<file path="src/rtl/h264_pkg.sv">
// Shared definitions for the H.264 macroblock scheduling path:
// counter widths, default frame geometry, scheduler states and the availability rule.
package h264_pkg;

  localparam int MBNUM_W  = 13;
  localparam int MBXY_W   = 7;
  localparam int MB_W_DEF = 120;
  localparam int MB_H_DEF = 68;

  typedef enum logic [1:0] {
    IDLE      = 2'd0,
    ISSUE     = 2'd1,
    WAIT_DONE = 2'd2,
    FRAME_END = 2'd3
  } sched_state_e;

  typedef struct packed {
    logic left;
    logic top;
    logic topleft;
    logic topright;
  } mb_avail_t;

  // Neighbour availability for intra prediction; x_max is the last column of the frame.
  function automatic mb_avail_t calc_avail(input logic [MBXY_W-1:0] x,
                                           input logic [MBXY_W-1:0] y,
                                           input logic [MBXY_W-1:0] x_max);
    mb_avail_t a;
    a.left     = (x != {MBXY_W{1'b0}});
    a.top      = (y != {MBXY_W{1'b0}});
    a.topleft  = a.left & a.top;
    a.topright = a.top & (x != x_max);
    return a;
  endfunction

endpackage

</file>
<file path="src/rtl/mb_counter2d.sv">
// Raster macroblock position counter: column, row and linear index with
// wrap at the frame edge, plus a flag marking the last macroblock of the frame.
module mb_counter2d
  import h264_pkg::*;
#(
  parameter int MB_W = MB_W_DEF,
  parameter int MB_H = MB_H_DEF
) (
  input  logic               clk,
  input  logic               reset,
  input  logic               enable,
  input  logic               i_clear,
  input  logic               i_advance,
  output logic [MBXY_W-1:0]  o_mb_x,
  output logic [MBXY_W-1:0]  o_mb_y,
  output logic [MBNUM_W-1:0] o_mbnumber,
  output logic [MBXY_W-1:0]  o_nxt_x,
  output logic [MBXY_W-1:0]  o_nxt_y,
  output logic               o_last
);

  localparam logic [MBXY_W-1:0]  X_MAX   = MBXY_W'(MB_W - 1);
  localparam logic [MBXY_W-1:0]  Y_MAX   = MBXY_W'(MB_H - 1);
  localparam logic [MBNUM_W-1:0] IDX_MAX = MBNUM_W'(MB_W * MB_H - 1);

  logic [MBXY_W-1:0]  r_x;
  logic [MBXY_W-1:0]  r_y;
  logic [MBNUM_W-1:0] r_idx;
  logic [MBXY_W-1:0]  w_nxt_x;
  logic [MBXY_W-1:0]  w_nxt_y;
  logic [MBNUM_W-1:0] w_nxt_idx;

  // Next position: clear has priority over advance; row wraps only as a safe fallback.
  always_comb begin
    w_nxt_x   = r_x;
    w_nxt_y   = r_y;
    w_nxt_idx = r_idx;
    if (i_clear) begin
      w_nxt_x   = {MBXY_W{1'b0}};
      w_nxt_y   = {MBXY_W{1'b0}};
      w_nxt_idx = {MBNUM_W{1'b0}};
    end else if (i_advance) begin
      w_nxt_idx = r_idx + MBNUM_W'(1);
      if (r_x == X_MAX) begin
        w_nxt_x = {MBXY_W{1'b0}};
        if (r_y == Y_MAX) begin
          w_nxt_y = {MBXY_W{1'b0}};
        end else begin
          w_nxt_y = r_y + MBXY_W'(1);
        end
      end else begin
        w_nxt_x = r_x + MBXY_W'(1);
        w_nxt_y = r_y;
      end
    end else begin
      w_nxt_x   = r_x;
      w_nxt_y   = r_y;
      w_nxt_idx = r_idx;
    end
  end

  // Position registers, frozen while enable is low.
  always_ff @(posedge clk or posedge reset) begin
    if (reset) begin
      r_x   <= {MBXY_W{1'b0}};
      r_y   <= {MBXY_W{1'b0}};
      r_idx <= {MBNUM_W{1'b0}};
    end else if (enable) begin
      r_x   <= w_nxt_x;
      r_y   <= w_nxt_y;
      r_idx <= w_nxt_idx;
    end
  end

  assign o_mb_x     = r_x;
  assign o_mb_y     = r_y;
  assign o_mbnumber = r_idx;
  assign o_nxt_x    = w_nxt_x;
  assign o_nxt_y    = w_nxt_y;
  assign o_last     = (r_idx == IDX_MAX);

endmodule

</file>
<file path="src/rtl/mb_scheduler.sv">
// Frame-level macroblock scheduler: issues raster-order descriptors to intra
// prediction one at a time, waiting for each mb_done before issuing the next.
module mb_scheduler
  import h264_pkg::*;
#(
  parameter int MB_W = MB_W_DEF,
  parameter int MB_H = MB_H_DEF
) (
  input  logic               clk,
  input  logic               reset,
  input  logic               enable,
  input  logic               start,
  output logic               mb_valid,
  input  logic               mb_ready,
  input  logic               mb_done,
  output logic [MBNUM_W-1:0] mbnumber,
  output logic [MBXY_W-1:0]  mb_x,
  output logic [MBXY_W-1:0]  mb_y,
  output logic               avail_left,
  output logic               avail_top,
  output logic               avail_topleft,
  output logic               avail_topright,
  output logic               busy,
  output logic               frame_done
);

  if ((MB_W * MB_H > 2 ** MBNUM_W) || (MB_W > 2 ** MBXY_W) || (MB_H > 2 ** MBXY_W)
      || (MB_W < 1) || (MB_H < 1)) begin : g_bad_geometry
    $error("mb_scheduler: frame geometry does not fit the macroblock counters");
  end

  localparam logic [MBXY_W-1:0] X_MAX = MBXY_W'(MB_W - 1);

  sched_state_e      r_state;
  sched_state_e      w_state_nxt;
  logic              r_mb_valid;
  logic              w_valid_nxt;
  logic              r_busy;
  logic              w_busy_nxt;
  logic              r_frame_done;
  logic              w_fd_nxt;
  logic              w_clear;
  logic              w_advance;
  logic              w_last;
  logic [MBXY_W-1:0] w_nxt_x;
  logic [MBXY_W-1:0] w_nxt_y;
  mb_avail_t         r_avail;

  mb_counter2d #(
    .MB_W(MB_W),
    .MB_H(MB_H)
  ) u_counter (
    .clk        (clk),
    .reset      (reset),
    .enable     (enable),
    .i_clear    (w_clear),
    .i_advance  (w_advance),
    .o_mb_x     (mb_x),
    .o_mb_y     (mb_y),
    .o_mbnumber (mbnumber),
    .o_nxt_x    (w_nxt_x),
    .o_nxt_y    (w_nxt_y),
    .o_last     (w_last)
  );

  // Next state and next registered outputs; mb_done advances straight into ISSUE for one-cycle reissue.
  always_comb begin
    w_state_nxt = r_state;
    w_valid_nxt = r_mb_valid;
    w_busy_nxt  = r_busy;
    w_fd_nxt    = 1'b0;
    w_clear     = 1'b0;
    w_advance   = 1'b0;
    case (r_state)
      IDLE: begin
        if (start) begin
          w_state_nxt = ISSUE;
          w_valid_nxt = 1'b1;
          w_busy_nxt  = 1'b1;
          w_clear     = 1'b1;
        end else begin
          w_valid_nxt = 1'b0;
          w_busy_nxt  = 1'b0;
        end
      end
      ISSUE: begin
        if (r_mb_valid && mb_ready) begin
          w_state_nxt = WAIT_DONE;
          w_valid_nxt = 1'b0;
        end else begin
          w_valid_nxt = 1'b1;
        end
      end
      WAIT_DONE: begin
        if (mb_done) begin
          if (w_last) begin
            w_state_nxt = FRAME_END;
            w_busy_nxt  = 1'b0;
            w_fd_nxt    = 1'b1;
          end else begin
            w_state_nxt = ISSUE;
            w_valid_nxt = 1'b1;
            w_advance   = 1'b1;
          end
        end else begin
          w_valid_nxt = 1'b0;
        end
      end
      FRAME_END: begin
        w_state_nxt = IDLE;
        w_valid_nxt = 1'b0;
        w_busy_nxt  = 1'b0;
      end
      default: begin
        w_state_nxt = IDLE;
        w_valid_nxt = 1'b0;
        w_busy_nxt  = 1'b0;
      end
    endcase
  end

  // State and handshake registers; everything holds while enable is low, so mb_done is dropped.
  always_ff @(posedge clk or posedge reset) begin
    if (reset) begin
      r_state      <= IDLE;
      r_mb_valid   <= 1'b0;
      r_busy       <= 1'b0;
      r_frame_done <= 1'b0;
    end else if (enable) begin
      r_state      <= w_state_nxt;
      r_mb_valid   <= w_valid_nxt;
      r_busy       <= w_busy_nxt;
      r_frame_done <= w_fd_nxt;
    end
  end

  // Availability is derived from the next position so it lands together with the descriptor.
  always_ff @(posedge clk or posedge reset) begin
    if (reset) begin
      r_avail <= '{1'b0, 1'b0, 1'b0, 1'b0};
    end else if (enable) begin
      r_avail <= calc_avail(w_nxt_x, w_nxt_y, X_MAX);
    end
  end

  assign mb_valid       = r_mb_valid;
  assign busy           = r_busy;
  assign frame_done     = r_frame_done;
  assign avail_left     = r_avail.left;
  assign avail_top      = r_avail.top;
  assign avail_topleft  = r_avail.topleft;
  assign avail_topright = r_avail.topright;

endmodule

</file>
<file path="config.mk">
export PLATFORM = ihp-sg13g2
export DESIGN_NAME = mb_scheduler
export DESIGN_NICKNAME = d
export VERILOG_FILES = /design/src/rtl/h264_pkg.sv /design/src/rtl/mb_counter2d.sv /design/src/rtl/mb_scheduler.sv
export SDC_FILE = /design/constraint.sdc
export NUM_CORES = 1
export LEC_CHECK = 0
export BUFFER_PORTS_ARGS = -buffer_cell sg13g2_buf_2
export CORE_MARGIN = 20
export CORE_UTILIZATION = 53
export DETAILED_ROUTE_END_ITERATION = 6
export GPL_ROUTABILITY_DRIVEN = 0
export PLACE_DENSITY = 0.76
export SYNTH_ARGS = -nofsm -noshare
export SYNTH_HDL_FRONTEND = slang
export SYNTH_SLANG_ARGS = --single-unit
</file>
<file path="constraint.sdc">
create_clock -name clk -period 2.9 [get_ports clk]
set_input_delay 0.435 -clock clk [delete_from_list [all_inputs] [get_ports clk]]
set_output_delay 0.435 -clock clk [all_outputs]
set_load 0.01 [all_outputs]
</file>
Yosys cells after proc, flatten, opt, wreduce, memory -nomap -nowiden. Cells that the tools add are included.

Register bits: 36. Latch bits: 0. RAM bits: 0. Bits in read-only memories: 0. Input port bits: 6. Output and inout bits: 34. Logic and storage cells: 67. Memories: 0.

$add $sub $neg: 3. $mul: 0. Div/mod/pow operators: 0. $lt $le $gt $ge: 0. Equality and inequality tests: 12. Shift-type cells: 0. Mux-type cells: 29. Bitwise logic cells: 2. Reductions and logical operators: 10.

Operator list (count): $mux W7 (7); $mux W13 (2); $add A7 B1 Y7 const B (2); $eq A7 B7 Y1 const B (2); $reduce_bool A7 Y1 (2); $add A13 B1 Y13 const B (1); $eq A13 B13 Y1 const B (1); $mux W1 (13); $mux W2 (4); $pmux W2 S4 (1); $reduce_and A4 Y1 (2); $ne A7 B7 Y1 const B (1); $ne A2 B2 Y1 const B (3); $eq A2 B2 Y1 const B (2); $pmux W1 S4 (1); $reduce_and A2 Y1 (2); $ne A3 B3 Y1 const B (1); $pmux W1 S3 (1); $reduce_bool A3 Y1 (1); $and A1 B1 Y1 (2); $eq A2 B1 Y1 const B (1); $logic_not A2 Y1 (1); $ne A2 B1 Y1 const B (1); $reduce_bool A2 Y1 (1); $logic_and A1 B1 Y1 (1).

Longest topological paths before layout. Gate-level depths: netlist (run 1).

Depth in word-level cells: 8. Depth in mapped cells: 9. Gate-level depth less buffers: 7.

By module. A second synthesis (run 1) with hierarchy kept.

Cell total of the unflattened synthesis: 269. Area, all modules: 4022.4 um^2.

Modules (own cells, without submodules): mb_counter2d (instances 1, cells each 212, area each 3102.5 um^2, seq. area each 1322.7 um^2); mb_scheduler (instances 1, cells each 57, area each 919.9 um^2, seq. area each 440.9 um^2).

Worst setup path before layout (run 1). OpenSTA, ideal clock, no wires.

Path kind: input to register. Start: input mb_done. End: register r_avail (netlist bit avail_topright). Setup time: 138 ps. Data arrival time: 1379 ps. Required time: 2762 ps. Setup slack: 1382 ps. Stages on the path: 6. Buffers on the path: 0. Cell sequence: nand3b_1 > or2_1 > nor3_1 > mux2_1 > a21o_1 > a221oi_1.

Longest elaborated chain between the ends: 6. Elaborated cells on any way between the ends: 9. Classes of those cells: eq/ne: 1; mux: 6; bitwise: 1; reduce/logical: 1.

RTL lines: from (decl) (RTL line mb_scheduler.sv:15) `input logic mb_done,`; $mux W1 (*) (RTL line mb_scheduler.sv:95) `if (mb_done) begin`; $mux W1 (*) (RTL line mb_scheduler.sv:74) `case (r_state)`; $mux W7 (RTL line mb_counter2d.sv:42) `end else if (i_advance) begin`; $mux W7 (RTL line mb_counter2d.sv:38) `if (i_clear) begin`; $ne A7 B7 Y1 / $reduce_bool A7 Y1 (equally long branches) (RTL line h264_pkg.sv:32, h264_pkg.sv:30); $and A1 B1 Y1 (*) (RTL line h264_pkg.sv:32) `a.topright = a.top & (x != x_max);`; to (signal assigned) (RTL line mb_scheduler.sv:140) `r_avail <= '{1'b0, 1'b0, 1'b0, 1'b0};`; to (signal assigned) (RTL line mb_scheduler.sv:142) `r_avail <= calc_avail(w_nxt_x, w_nxt_y, X_MAX);`; to (decl) (RTL line mb_scheduler.sv:47) `mb_avail_t r_avail;`.

Every way passes the cells marked *; elsewhere a longest branch is shown, timed or not. A chain may end at the register's enable or synchronous reset.

Worst setup path after layout (run 1).
Start: register u_counter.r_idx[0], in the netlist u_counter.o_mbnumber[0]. End: register u_counter.r_idx[10], in the netlist u_counter.o_mbnumber[10].

Longest elaborated chain between the ends: 6. Elaborated cells on any way between the ends: 9. Classes of those cells: add/sub: 1; eq/ne: 1; mux: 5; reduce/logical: 2.

RTL lines: from (decl) (RTL line mb_counter2d.sv:28) `logic [MBNUM_W-1:0] r_idx;`; from (signal assigned) (RTL line mb_counter2d.sv:67) `r_idx <= {MBNUM_W{1'b0}};`; from (signal assigned) (RTL line mb_counter2d.sv:71) `r_idx <= w_nxt_idx;`; parallel branches: the longest is 6 deep, another holds $add A13 B1 Y13.

Parallel ways; which one is timed is not known. The select of a mux whose other input is x is not followed.

==> impl_metrics.ini, run 1 <==
[worst_setup_path]
r2r_start = u_counter.o_mbnumber[0]
rrSetupSlack_ns = 1.23
crit_slowest_cell = nand3_1
crit_fanout = 7
cp-end-kind = register
r2r_cells = 7
cp-start-kind = register
cpLargestDelayFamily = simple AND/OR/NAND/NOR gates
path_cells = nand3_1 > or4_1 > o21ai_1 > a21oi_1 > and4_1 > xnor2_1 > nor2_1
crit_arrival_ns = 1.77
critPathKind = register to register
crit_buf_inv = 0
r2r_end = u_counter.o_mbnumber[10]
critPathMaxStageDelay_ns = 0.30
worstPathRequired_ns = 3.00

[sta]
layout_min_cycle_time_ns = 1.67
worst_slack_ns = 1.23
relSlewSlack = 0.822
final_max_slew_viol_count = 0
post-route-period-util = 0.575
timing.fmax_mhz = 600
tightest_slew_ns = 0.446
hold_viol = 0
tns_ns = 0
finalSetupViolCount = 0
drv_fanout = 0
fin_worst_skew_ns = 0.00439
rsz0062_at_grt = false

[min_path]
hold_path_startpoint = avail_top
hold_path_end = avail_top
whs_path_depth = 2
hold_path.class = register to register

[layout]
antennaDiodeCount = 0
drive_gt1_frac = 0.166
syn_to_final_growth_pct = 14.8
nNetsFinal = 311

[die]
dieWidth_microns = 124
io_pins = 40
die_y_microns = 124
die-area_sq_um = 15300
start_util = 0.562
tap_cells = 0
row_count = 21
design.core.area_sq_um = 6630

[synth]
synth_top_area_frac = 0.473
synth.avg_cell_area_sq_um = 15.2
synth_fp_nets = 251
yosys.area.top_type = dfrbpq_1
syn-instance-count = 245
dominantRegCellSynth = dfrbpq_1
yosysWarnings = 1
synth.distinct_cells = 31
synthTopCellsByArea = dfrbpq_1 (47%), o21ai_1 (9.0%), nand2_1 (5.8%), nor2_1 (4.5%), a21oi_1 (3.7%)
synth_seq_cells = 36
syn_area_sq_um = 3730
ys_seq_area_frac = 0.473

[job]
cap_violations = 0

[global_routing]
busiest_layer = Metal2
antenna_found_initial = 0
gr-usage-metal3 = 0.0996
grt_max_degree = 9
grtUsagemetal2 = 0.174
grt_pass1_vias = 1892
grt_pass1_wl_microns = 11600
gr-total-overflow = 0
grtUsagemetal4 = 0
grt_usage = 0.0660

[clock_tree]
cts.path.max_buffers = 2
cts.clk_slew.worst_paths_ns = 0.04
postCtsSetupBuffers = 0
h-tree-depth = 3
clockRootBuffer = buf_4
cts_buffers = 9
clock_latency_ns = 0.22
tritoncts = built
postCtsHoldBufs = 0
cts_resized = 0
cts_sinks = 36

[power]
max-vdd-ir-drop_uv = 1840
p_leak_nw = 166
power_density_nw_per_um2 = 288

[placement]
pre_cts_slack_ns = 1.17
port_buffers = 39
hpwlAfterDp_microns = 5600

[route]
wirelength_metal2_microns = 3810
vias_per_cell = 6.19
postRouteWirelength_microns = 7210
drt_iter0_markers = 85
drtAntennaViolNets = 0
drc_errors = 0
route.metal3.wl_microns = 3160
dr_total_vias = 1901
detail_route.wl_per_cell_microns = 23.5
dr_wl_metal4_microns = 225
dr.pass1.iters = 4

[outcome]
outcome = finished clean
-- cells in the final DEF (no fill, tap or decap), types with 6 or more instances in the layout --
master,Yosys,routed
inv_1,12,16
a21oi_1,15,15
nor3_1,12,12
dfrbpq_1,36,36
buf_1,6,19
buf_4,1,9
nand4_1,6,6
buf_2,1,39
xnor2_1,8,8
a21o_1,8,8
nand3_1,14,14
o21ai_1,37,37
nand2_1,30,30
nor2_1,23,23
-- routing by layer --
metal	vias up	part of all wire
Metal3	43	0.44
Metal4	2	0.031
Metal1	1007	-
Metal2	849	0.53
Metal5	-	0.00069
-- logic make-up after synthesis --
| kind of cell | synth area share |
|---|---|
| buffers and inverters | 0.0419 |
| multiplexers | 0.0146 |
| AO/OA/AOI/OAI | 0.167 |
| flip-flops | 0.473 |
| XOR/XNOR | 0.0351 |
| AND/OR/NAND/NOR | 0.268 |
-- worst min-delay path, cell delays in order, from the launching register on --
cell and delay (ns):
dfrbpq_1 0.18, nor2_1 0.06, a21oi_1 0.03
-- state kept, by name (all words and copies together) (netlist names) --
register	flops
avail_left	1
avail_top	1
avail_topleft	1
avail_topright	1
busy	1
frame_done	1
mb_valid	1
r_state	2
u_counter.o_mb_x	7
u_counter.o_mb_y	7
u_counter.o_mbnumber	13
-- synthesized netlist by cell type, drive strengths merged, types with 6 or more instances --
master  count
nand2      30
dfrbpq     36
nand3      14
xnor2       8
inv        12
nor3       12
nor2       23
o21ai      37
buf         9
nand4       6
a21o        8
a21oi      16
-- report_power, final --
part	internal, mW	total [mW]	switching [mW]
Combinational	0.0864	0.213	0.126
Clock	0.118	0.238	0.120
Sequential	0.745	0.781	0.0360
Total	0.949	1.23	0.282
-- final cells by class --
cell class,count,area (sq um)
fill,352,2350
clock inverter,4,21.8
multi-input combinational,188,1810
timing repair buffer,58,492
clock buffer,9,131
sequential,36,1760
inverter,12,65.3
-- worst max path at each step --
stage | start | cells after the start | to
6_report | u_counter.o_mbnumber[0] | 7 | u_counter.o_mbnumber[10]
5_1_grt | u_counter.o_mbnumber[0] | 7 | avail_topright
2_1_floorplan | mb_done | 6 | avail_topright
3_3_place_gp | mb_done | 7 | avail_topright
4_1_cts | u_counter.o_mbnumber[0] | 7 | u_counter.o_mbnumber[10]
3_5_place_dp | mb_done | 7 | avail_topright
-- through the flow --
step,hold slack [ns],cell area (sq um),total power [mW],util,std cells
after floorplan,0.300,3730,0.930,-,245
after global placement,0.294,4130,1.00,0.623,294
after detailed placement,0.287,4130,1.00,0.623,294
after CTS,0.300,4280,1.24,0.646,307
after global routing,0.318,4280,1.29,0.646,307
final,0.298,4280,1.23,0.646,307
(Power assumes the default switching activity.)
==> run 2, diff against run 1 <==
CORE_UTILIZATION = 51   (was 53)
PLACE_DENSITY = 0.77   (was 0.76)
clock period = 1.3 ns   (was 2.9 ns; I/O delays follow)
==> run 2 against run 1 <==
Net effect: maximum frequency is 29% higher; sequential cell count unchanged; core utilization rose by 8.2 points; combinational power rose to 3.1 times the previous value; first-iteration DRC count shrank 2.4%.
==> impl_metrics.ini, run 2 (synthesized netlist as in run 1, its figures left out) <==
[outcome]
outcome = finished clean

[die]
die-area_sq_um = 15700
tap_cells = 0
start_util = 0.553
design.core.area_sq_um = 6740
dieWidth_microns = 125
io_pins = 40
row_count = 21
die_y_microns = 125

[clock_tree]
cts.path.max_buffers = 2
clock_latency_ns = 0.22
cts_buffers = 9
cts.clk_slew.worst_paths_ns = 0.04
tritoncts = built
clockRootBuffer = buf_4
cts_sinks = 36
postCtsHoldBufs = 0
h-tree-depth = 3

[route]
drc_errors = 0
drtAntennaViolNets = 0
postRouteWirelength_microns = 7760
dr_total_vias = 2118
detail_route.wl_per_cell_microns = 21.3
drt_iter0_markers = 83
vias_per_cell = 5.82
dr.pass1.iters = 4

[layout]
layout_common_cells = buf_1 (60), buf_2 (48), o21ai_1 (37), dfrbpq_1 (29), nand2_1 (28)
nNetsFinal = 365
layout_commonest_cell = buf_1
drive_gt1_frac = 0.245
design_area_sq_um = 4910
antennaDiodeCount = 0
fillers = 325
largest_reg_flops = 13
utilization = 0.728
syn_to_final_growth_pct = 31.7

[placement]
hpwlAfterDp_microns = 6010
place_area_sq_um = 4520
port_buffers = 39

[sta]
layout_min_cycle_time_ns = 1.29
hold_viol = 0
drv_fanout = 0
final_max_slew_viol_count = 0
tightest_slew_ns = 0.281
relSlewSlack = 0.888
rsz0062_at_grt = true
post-route-period-util = 0.993
fin_worst_skew_ns = 0.00682
timing.fmax_mhz = 775
finalSetupViolCount = 0

[global_routing]
antenna_found_initial = 0
grt_max_degree = 9
grt_pass1_vias = 2117
grt_usage = 0.0693
grt_pass1_wl_microns = 12500
gr-total-overflow = 0

[power]
power_density_nw_per_um2 = 598
max-vdd-ir-drop_uv = 8390
p_leak_nw = 144
switchingPower_uw = 679
seqPwrFrac = 0.585
finalPower_mw = 2.94
p_int_mw = 2.26
power_frac_clock = 0.187
comb_power_share = 0.228
switching_share = 0.231

[min_path]
hold_path.class = primary input to register

[worst_setup_path]
cp-end-kind = register
worstPathRequired_ns = 1.37
cp-start-kind = register
rrSetupSlack_ns = 0.01
critPathKind = register to register
crit_fanout = 7
crit_arrival_ns = 1.36

[job]
cap_violations = 0
==> run 2: changes by cell type in the layout (fill, tap and decap cells not counted), moves of 2 or more <==
cell	before	now
buf_1	19	60
buf_2	39	48
buf_8	0	7
dfrbpq_1	36	29
dfrbpq_2	0	7
nor2_1	23	18
nor2_2	0	5
a21oi_1	15	12
a21oi_2	1	4
nand2_1	30	28
nand2_2	0	2
nor4_1	3	1
nor4_2	2	4
==> run 2: final cells by class <==
type                    count  area (sq um)  area share
multi-input cells         188          1880       0.383
flip-flops and latches     36          1780       0.362
repair buffers            112          1010       0.207
clock buffers              12           152      0.0310
inverters                  12          65.3      0.0133
clock inverters             4          21.8     0.00443
==> run 2: final timing paths <==
kind | startpoint | endpoint | cells after the start
min in group asynchronous | reset | u_counter.o_mbnumber[2] | 2
setup / recovery | u_counter.o_mbnumber[2] | avail_topright | 8
hold reg to reg | avail_top | avail_top | 2
hold / removal | mb_ready | r_state[1] | 3
max in group asynchronous | reset | u_counter.o_mbnumber[10] | 3
setup reg to reg | u_counter.o_mbnumber[2] | avail_topright | 8
==> run 2: worst max-delay path, cell delays in order, from the launching register on <==
cell and delay, ns:
dfrbpq_2 0.19, nand3_1 0.14, nor4_2 0.14, buf_2 0.13, a21o_2 0.16, nand3_1 0.11
nand2_2 0.07, nor4_2 0.05, a221oi_1 0.14
==> run 2: power by group through the flow <==
stage	registers [mW]	logic (mW)	clock network [mW]
floorplan	1.78	0.305	0
global placement	1.74	0.582	0
detailed placement	1.74	0.594	0
CTS	1.72	0.597	0.565
global route	1.73	0.730	0.612
finish	1.72	0.669	0.550
==> run 2: timing repair <==
item / in CTS / in global routing
pin swaps: 3 / 26
setup buffers: 0 / 15
setup endpoints to repair: 2 / 28
gates resized for setup: 1 / 22
==> run 2: metrics by stage <==
stage / hold slack (ns) / TNS [ns] / worst slack [ns] / cells
5_1_grt: 0.174 / -0.133 / -0.0530 / 364
3_3_place_gp: 0.301 / 0 / 0.0175 / 333
6_report: 0.183 / 0 / 0.00957 / 364
3_5_place_dp: 0.288 / -0.0131 / -0.0131 / 333
2_1_floorplan: 0.300 / -0.00642 / -0.00642 / 245
4_1_cts: 0.165 / 0 / 0.000476 / 349
==> run 2: routing by layer <==
| metal | track usage | routed length, microns |
|---|---|---|
| Metal3 | 0.112 | 3430 |
| Metal4 | 0 | 208 |
| Metal2 | 0.172 | 4120 |
| Metal5 | 0 | 0 |
==> run 3, diff against run 2 <==
CORE_UTILIZATION = 52   (was 51)
CTS_BUF_LIST = sg13g2_buf_4 sg13g2_buf_8   (was default)
PLACE_DENSITY = 0.78   (was 0.77)
==> run 3 against run 2 <==
Net effect: sequential power barely moved; wire length shrank 4.7%; register-to-register slack barely moved; clock power shrank 3.8%; sequential cell count unchanged; first-iteration DRC count is 30% higher; worst hold slack worse by 0.0082 ns; core utilization is 2.7 points lower; worst setup slack gained 0.011 ns; largest power group unchanged; power decreased by 4.0%; critical path depth down 1; highest routed layer unchanged; final cell count is 3.6% lower.
==> impl_metrics.ini, run 3 (synthesized netlist as in run 1, its figures left out) <==
[power]
seqPwrFrac = 0.614
power_frac_clock = 0.188
switching_share = 0.228
max-vdd-ir-drop_uv = 5540
p_leak_nw = 147
comb_power_share = 0.198
switchingPower_uw = 643
power_density_nw_per_um2 = 600
p_int_mw = 2.18

[placement]
dp_cells = 325
hpwlAfterDp_microns = 5780
port_buffers = 39
place_area_sq_um = 4390

[route]
vias_per_cell = 5.75
drtAntennaViolNets = 0
dr_total_vias = 2020
dr.pass1.iters = 4
drc_errors = 0
postRouteWirelength_microns = 7400
drt_iter0_markers = 108
detail_route.wl_per_cell_microns = 21.1

[sta]
tightest_slew_ns = 0.242
whs_ns = 0.174
finalSetupViolCount = 0
drv_fanout = 0
fin_worst_skew_ns = 0.00770
timing.fmax_mhz = 782
relSlewSlack = 0.904
final_max_slew_viol_count = 0
rsz0062_at_grt = true
post-route-period-util = 0.984
layout_min_cycle_time_ns = 1.28
hold_viol = 0

[layout]
nNetsFinal = 352
design_area_sq_um = 4700
drive_gt1_frac = 0.228
fillers = 334
stdcell_count = 351
antennaDiodeCount = 0
layout_common_cells = buf_1 (52), buf_2 (45), o21ai_1 (37), dfrbpq_1 (29), nand2_1 (28)
layout_commonest_cell = buf_1
largest_reg_flops = 13
syn_to_final_growth_pct = 26.1

[clock_tree]
cts.clk_slew.worst_paths_ns = 0.04
cts_buffers = 9
tritoncts = built
cts.path.max_buffers = 2
clockRootBuffer = buf_4
clock_latency_ns = 0.23
h-tree-depth = 3
postCtsHoldBufs = 0
cts_sinks = 36

[die]
row_count = 21
die_y_microns = 125
die-area_sq_um = 15500
start_util = 0.556
design.core.area_sq_um = 6710
dieWidth_microns = 125
tap_cells = 0
io_pins = 40

[global_routing]
grt_pass1_vias = 2022
antenna_found_initial = 0
gr-total-overflow = 0
grt_usage = 0.0668
grt_max_degree = 9
grt_pass1_wl_microns = 11900

[outcome]
outcome = finished clean

[worst_setup_path]
worstPathRequired_ns = 1.39
cp-end-kind = register
crit_fanout = 3
cp-start-kind = register
crit_arrival_ns = 1.37
critPathKind = register to register

[min_path]
hold_path.class = primary input to register

[job]
cap_violations = 0
-- run 3: cell count changes in the layout (fill, tap and decap cells not counted), sizes merged --
cell and change:
buf -16, inv +3
-- run 3: worst paths after layout --
check / start / end / slack (ns) / cells past startpoint
max in group asynchronous: reset / u_counter.o_mb_y[4] / 0.68 / 4
setup reg to reg: u_counter.o_mbnumber[2] / avail_topright / 0.02 / 7
setup / recovery: u_counter.o_mbnumber[2] / avail_topright / 0.02 / 7
min in group asynchronous: reset / u_counter.o_mbnumber[5] / 0.28 / 2
hold / removal: mb_ready / r_state[1] / 0.17 / 3
hold reg to reg: avail_top / avail_top / 0.31 / 2
-- run 3: repair_timing --
| item | 4_1_cts | 5_1_grt |
|---|---|---|
| setup buffers | 2 | 8 |
| setup endpoints to repair | 10 | 24 |
| gates resized for setup | 3 | 12 |
| pin swaps | 4 | 18 |
-- run 3: cell type report --
cell class,instances,area [sq um],area share
multi-input cells,188,1870,0.399
flip-flops and latches,36,1780,0.378
repair buffers,99,815,0.173
clock buffers,9,131,0.0278
inverters,12,65.3,0.0139
clock inverters,7,38.1,0.00811
-- run 3: critical path: stages, from the launching register on --
cell	delay [ns]
dfrbpq_2	0.19
nand3_1	0.14
or4_1	0.23
nor2_2	0.11
nor3_2	0.07
mux2_1	0.14
a21o_1	0.14
a221oi_1	0.12
-- run 3: routing by layer --
layer / routed length [microns] / track usage / part of all wire
Metal2: 4020 / 0.170 / 0.54
Metal3: 3180 / 0.105 / 0.43
Metal4: 193 / 0 / 0.026
Metal5: 0 / 0 / 0
-- run 3: power by group through the flow --
| stage | sequential [mW] | clock, mW | combinational, mW |
|---|---|---|---|
| 2_1_floorplan | 1.78 | 0 | 0.305 |
| 3_3_place_gp | 1.74 | 0 | 0.529 |
| 3_5_place_dp | 1.75 | 0 | 0.534 |
| 4_1_cts | 1.73 | 0.543 | 0.545 |
| 5_1_grt | 1.74 | 0.593 | 0.626 |
| 6_report | 1.73 | 0.529 | 0.559 |
-- run 3: through the flow --
step	utilization	setup WS (ns)	power, mW	setup TNS, ns
global route	0.701	-0.0182	2.96	-0.0392
floorplan	-	-0.00642	2.08	-0.00642
detailed placement	0.655	-0.0321	2.28	-0.0947
global placement	0.655	0.00601	2.27	0
finish	0.701	0.0210	2.82	0
CTS	0.685	0.00593	2.82	0
